$ cat src/rtl/stage_mem_bank.sv
// stage_mem_bank: parametrised tap/bias/data memory with 1- or 2-cycle reads and an optional
// ping-pong pair of banks exchanged by a drain-safe swap handshake.
module stage_mem_bank #(
  parameter int WIDTH = 32,
  parameter int DEPTH = 64,
  parameter int RD_LAT = 1,
  parameter int PINGPONG = 0,
  localparam int ADDR_W = $clog2(DEPTH)
) (
  input  logic              clk,
  input  logic              reset,
  input  logic              wr_en,
  input  logic [ADDR_W-1:0] wr_addr,
  input  logic [WIDTH-1:0]  wr_data,
  input  logic              rd_en,
  input  logic [ADDR_W-1:0] rd_addr,
  output logic [WIDTH-1:0]  rd_data,
  output logic              rd_valid,
  input  logic              swap_req,
  output logic              swap_ack,
  output logic              bank_sel,
  output logic              err_addr
);
  localparam logic [ADDR_W:0] DEPTH_L = (ADDR_W + 1)'(DEPTH);
  typedef enum logic {IDLE, PEND} state_t;
  state_t state;
  logic [WIDTH-1:0] mem [2][DEPTH];
  logic [WIDTH-1:0] d1;
  logic v1, wb, rb, wr_ok, rd_ok, fwd, empty, drain, go;
  assign wb = (PINGPONG != 0) && bank_sel;
  assign rb = (PINGPONG != 0) && !bank_sel;
  assign wr_ok = {1'b0, wr_addr} < DEPTH_L;
  assign rd_ok = {1'b0, rd_addr} < DEPTH_L;
  assign fwd = (PINGPONG == 0) && wr_en && wr_ok && wr_addr == rd_addr;
  assign drain = (PINGPONG == 0) || (empty && !rd_en);
  assign go = (state == PEND || swap_req) && drain;
  always_ff @(posedge clk)
    if (wr_en && wr_ok) mem[wb][wr_addr] <= wr_data;
  always_ff @(posedge clk)
    if (reset) begin
      v1 <= 1'b0;
      d1 <= '0;
    end else begin
      v1 <= rd_en;
      if (rd_en) d1 <= !rd_ok ? '0 : fwd ? wr_data : mem[rb][rd_addr];
    end
  if (RD_LAT == 2) begin : g_out
    always_ff @(posedge clk)
      if (reset) begin
        rd_valid <= 1'b0;
        rd_data <= '0;
      end else begin
        rd_valid <= v1;
        if (v1) rd_data <= d1;
      end
    assign empty = !v1 && !rd_valid;
  end else begin : g_dir
    assign rd_valid = v1;
    assign rd_data = d1;
    assign empty = !v1;
  end
  always_ff @(posedge clk)
    if (reset) err_addr <= 1'b0;
    else if ((wr_en && !wr_ok) || (rd_en && !rd_ok)) err_addr <= 1'b1;
  // The bank only flips once every issued read has been presented, so no read straddles a swap.
  always_ff @(posedge clk)
    if (reset) begin
      state <= IDLE;
      swap_ack <= 1'b0;
      bank_sel <= 1'b0;
    end else begin
      state <= ((state == PEND || swap_req) && !drain) ? PEND : IDLE;
      swap_ack <= go;
      if (go && PINGPONG != 0) bank_sel <= !bank_sel;
    end
endmodule
$ cat config.mk
export PLATFORM = asap7
export DESIGN_NAME = stage_mem_bank
export DESIGN_NICKNAME = d
export VERILOG_FILES = /design/src/rtl/stage_mem_bank.sv
export SDC_FILE = /design/constraint.sdc
export NUM_CORES = 2
export LEC_CHECK = 0
export CAP_MARGIN = 20
export CORE_MARGIN = 1
export CORE_UTILIZATION = 45
export CORNER = TC
export CTS_CLUSTER_DIAMETER = 15
export DETAILED_ROUTE_END_ITERATION = 10
export DONT_BUFFER_PORTS = 1
export GPL_TIMING_DRIVEN = 0
export MAX_ROUTING_LAYER = M5
export PLACE_DENSITY = 0.59
export SYNTH_ARGS = -nofsm -noshare
export SYNTH_HDL_FRONTEND = slang
export SYNTH_SLANG_ARGS = --single-unit
$ cat constraint.sdc
# times in ps, capacitances in fF
create_clock -name clk -period 486 [get_ports clk]
set_input_delay 97.2 -clock clk [delete_from_list [all_inputs] [get_ports clk]]
set_output_delay 97.2 -clock clk [all_outputs]
set_load 0.5 [all_outputs]
Word level (Yosys, flattened, before mapping)
Memories as Yosys holds them, arrays and structs flattened.
Cells that the tools add are included.

cells by class
  add/sub/neg operators = 0
  multiply operators = 0
  divide/modulo/power cells = 0
  magnitude comparators = 3
  equality and inequality tests = 1
  shifts and indexed selects = 0
  mux-type cells = 8
  bitwise logic cells = 2
  reductions and logical operators = 2

operators with widths
  kind                                                                  number
  2048-bit two-way mux                                                  1
  32-bit binary-select mux with 6-bit select                            1
  32-bit demux with 6-bit select                                        1
  32-bit two-way mux                                                    4
  7-bit greater-or-equal comparator, second input constant              2
  6-bit NOT with 7-bit output                                           2
  7-bit by 1-bit < comparator with 1-bit output, second input constant  1
  6-bit equality test                                                   1
  1-bit logical AND                                                     2
  1-bit two-way mux                                                     1

word-level totals
  register bits = 34
  latch bits = 0
  bits in writable memories = 4096
  bits in read-only memories = 0
  output and inout bits = 36
  word-level logic and storage cells = 20
  memories kept = 1

memories
  name  words  width  rd ports  clocked after memory_dff  wr ports  line  text
  mem   2      2048   1         0                         1         27    logic [WIDTH-1:0] mem [2][DEPTH];

Longest topological paths before layout
  word-level depth = 6
  depth in mapped cells = 12
  mapped depth without buffers = 7

Worst setup path after synthesis
No wires, ideal clock.

  kind = input port to flip-flop
  start point = input rd_addr[0]
  end point = register d1[1] (netlist: rd_data[1])
  setup time = 18.3 ps
  arrival = 353.3 ps
  data required time = 467.7 ps
  slack = 114.3 ps
  stages = 10
  buffers on the path = 4
  cells stage by stage = BUFx12f BUFx12f XOR2x2 OR4x1 OR4x1 BUFx3 BUFx2 OR3x1 OAI21x1 AO22x2

on the way
  cells in the longest elaborated chain, start to end = 5
  elaborated cells on any way between the ends = 7
  those cells by class = 1 x eq/ne; 4 x mux; 1 x bitwise; 1 x reduce/logical

RTL lines
  element                                                line  text
  from (decl)                                            16    input logic [ADDR_W-1:0] rd_addr,
  6-bit NOT with 7-bit output (implied by the code)      45    if (rd_en) d1 <= !rd_ok ? '0 : fwd ? wr_data : mem[rb][rd_addr];
  32-bit binary-select mux with 6-bit select             45
  32-bit two-way mux (implied by the code) (2 in a row)  45
  32-bit two-way mux (*)                                 45
  to (signal assigned)                                   45
  to (decl)                                              28    logic [WIDTH-1:0] d1;

Every way passes the cells marked *; elsewhere a longest branch is shown, timed or not. The select of a mux whose other input is x is not followed.
A chain may end at the register's enable or synchronous reset.

Worst setup path in the final report
  start point = input rd_addr[1]
  end point = register d1[8] (netlist: rd_data[8])

The elaborated chain is that of the path after synthesis.

==> metrics.md <==
| Metric | Value |
|---|---|
| Status | complete, but fails checks |
| Failing checks | negative setup slack |
| DRT Pass-1 Iters | 5 |
| GRT Util Overall | 31.0% |
| DRC | 0 |
| Slew margin rel. | 40.4% |
| Global-route wire length before repair | 85.4 mm |
| LEAKAGE | 1220 nW |
| Stages on worst setup path | 9 |
| DPL Wire Length | 48.6 mm |
| Netlist cell types | 35 |
| Pre-CTS setup slack | -105 ps |
| Wire length per cell | 5.90 um |
| Internal power | 11.5 mW |
| CP bufs+invs | 5 |
| Final Hold Violating Endpoints | 0 |
| Hold Path Depth | 5 |
| Gpl congestion | 0.884 |
| M4 WL | 12.3 mm |
| Root Driver | BUFx16f |
| Crit path time final | 491 ps |
| Multi-input logic area | 667 sq um |
| Vias/cell | 10.4 |
| Ratio of cells with drive above 1 in the final layout | 24.9% |
| CP Cell Sequence | BUFx6f > BUFx2 > BUFx3 > BUFx3 > BUFx2 > AOI21x1 > OA211x2 > OR4x1 > OA211x2 |
| Register area | 607 sq um |
| Switching fraction of total power | 27.5% |
| Post-Layout Cell Count | 11,646 |
| WHS | 20.9 ps |
| Gr ovfl total | 0 |
| Bufs on Longest Clock Path | 4 |
| Setup Crit Path Kind | in -> reg |
| Setup slack after layout | -5.41 ps |
| Net count, final | 10,992 |
| Core Rows | 204 |
| H-tree depth | 3 |
| Core ar. | 3050 sq um |
| Net Sw Power | 4.36 mW |
| Setup_tns | -9.50 ps |
| Worst reg2reg setup slack | 124 ps |
| Num CTS Buffers | 119 |
| Reg2reg path depth | 7 |
| Largest net degree at the start of global routing | 25 |
| Slowest-stage cell, CP | BUFx2 |
| Crit. End Element | flop |
| Worst path required time | 606 ps |
| Final cycle utilization of the critical path | 101% |
| Vias in the first global route | 90,788 |
| Max cap viols | 0 |
| FMAX | 2030 MHz |
| Top cell family by delay on the critical path | buffers and inverters |
| Antenna Nets Post-Route | 0 |
| RSZ-0062 raised after global routing | no |
| Total power | 15.8 mW |
| CP max stage delay | 87 ps |
| Area growth syn-to-layout | 6.44% |
| Flop pwr share | 47.5% |
| Clock transition at path regs | 16 ps |
| VDD IR-drop max | 5020 uV |
| # fillers | 15,328 |
| Synthesized area per cell | 0.128 sq um |
| CTS Sinks | 2,082 |
| Synthesized cell area | 1380 sq um |
| Initial DRC count | 3,609 |
| M3 wire length | 31.5 mm |
| Diode count | 0 |
| DR vias | 121,164 |
| Synthesis Warnings | 1 |
| CTS tree | done |
| Combinational Power Share | 21.4% |
| Final slew viol count | 0 |
| Final WL | 68.7 mm |
| Clk network pwr share | 31.1% |
| Power Density | 10,800 nW/um^2 |
| #FFs+latches synth | 2,082 |
| Worst Setup Start Kind | input port |
| Starting Density | 45.3% |
| Number of post-CTS setup repair buffers | 0 |
| Die width | 57.4 um |
| Slew @ Worst Pin | 191 ps |
| Register area share after synthesis | 44.0% |
| Worst Skew | 13.6 ps |
| WL M2 | 20.5 mm |
| Post-Syn Instances | 10,769 |
| Setup-failing EPs final | 2 |
| Die area | 3300 sq um |
| Asr flop ratio synth | 0% |
| Arrival @ worst endpoint | 612 ps |
| Placed insts | 11,384 |
| CP max FO | 10 |
| Die height | 57.4 um |
| Worst-skew pair later-pin latency | 136 ps |
| Ys flop type | DFFHQNx1 |
| IO buf count | 0 |
| Worst min path class | in -> reg |
| # IOs | 85 |
## placed cells by master, fill, tap and decap left out, types with 90 or more instances in the layout
master | netlist | layout
AO21x1 | 2354 | 2354
DFFHQNx1 | 2082 | 2082
NOR2x1 | 2052 | 2052
BUFx2 | 997 | 1060
OA211x2 | 731 | 731
INVx1 | 538 | 538
NAND2x1 | 510 | 510
AND2x2 | 360 | 360
OR2x2 | 229 | 229
OR4x1 | 208 | 208
AOI211x1 | 181 | 181
BUFx24 | 0 | 124
AOI21x1 | 90 | 90
## flip-flops by register name, indices dropped and copies added (netlist names)
signal / flops
rd_data: 32
mem: 2048
rd_valid: 1
swap_ack: 1
## power groups by stage
stage                     Combinational [mW]  Sequential (mW)  Clock, mW
final                                   3.38             7.53       4.93
after global routing                    3.43             7.57       5.00
after CTS                               3.28             7.52       4.85
after detailed placement                3.25             7.67          0
after global placement                  3.23             7.66          0
after floorplan                         2.69             7.59          0
## per-stage QoR
step | cell area, sq um | utilization, %
after floorplan | 1380 | -
after global placement | 1400 | 45.9
after detailed placement | 1400 | 45.9
after CTS | 1470 | 48.2
after global routing | 1470 | 48.2
final | 1470 | 48.2
## worst register-to-register path: stages, from the launching register on
cell and delay (ps):
DFFHQNx1 57, AND2x2 23, AO21x1 44, AOI211x1 45, OR4x1 47, AND3x1 34
OR4x1 59, OA211x2 44
## final timing paths
check                     from      endpoint
hold reg to reg   mem[0][1882]  mem[0][1882]
hold / removal      wr_data[9]    rd_data[9]
setup / recovery    rd_addr[1]    rd_data[8]
setup reg to reg   mem[0][967]    rd_data[7]
## cell families (layout without fill, tap and decap cells)
logic type,Yosys count,after routing,share of synthesized area (%)
compound gates,3513,3513,25.5
flops,2082,2082,44.0
other cells,1,2,0.00317
xor+xnor,6,6,0.0697
simple gates,3530,3530,22.7
buf+inv,1637,1899,7.79
## cell usage after synthesis (all sizes together) (2+ instances only)
library cell,instances,share of area (%)
AO33,2,0.021
AOI21,90,0.76
OR5,24,0.20
OR4,208,1.5
OR2,229,1.5
NAND2,510,3.2
OA21,46,0.34
AO22,5,0.053
AND2,361,2.3
BUF,1096,6.1
AND3,84,0.53
OAI21,52,0.44
OA211,731,6.2
AO221,35,0.37
AND4,18,0.13
OR3,42,0.27
AO32,8,0.068
NOR2,2053,13
DFFHQN,2082,44
AO222,8,0.10
XOR2,6,0.070
AO21,2354,15
AOI211,181,2.3
INV,541,1.7
## layer usage
metal | share of wire (%) | GRT usage, %
M7 | 0 | -
M2 | 30 | 49.0
M3 | 46 | 47.5
M6 | 0 | -
M4 | 18 | 11.8
M5 | 6.4 | 8.88
## area by class of cell
type,instances,share of cell area [%]
inverters,541,1.62
clock inverters,27,0.207
multi-input cells,7049,45.3
plain buffers,1096,5.70
tie cells,2,0.00595
repair buffers,52,0.258
clock buffers,183,4.36
flip-flops and latches,2082,41.3
well taps,614,1.22
## repair_timing
| item | in CTS | in global routing |
|---|---|---|
| endpoints found under the hold margin | 33 | 0 |
| resized for setup | 0 | 0 |
| hold buffers | 52 | 0 |
Power figures use the tool's default switching activity.
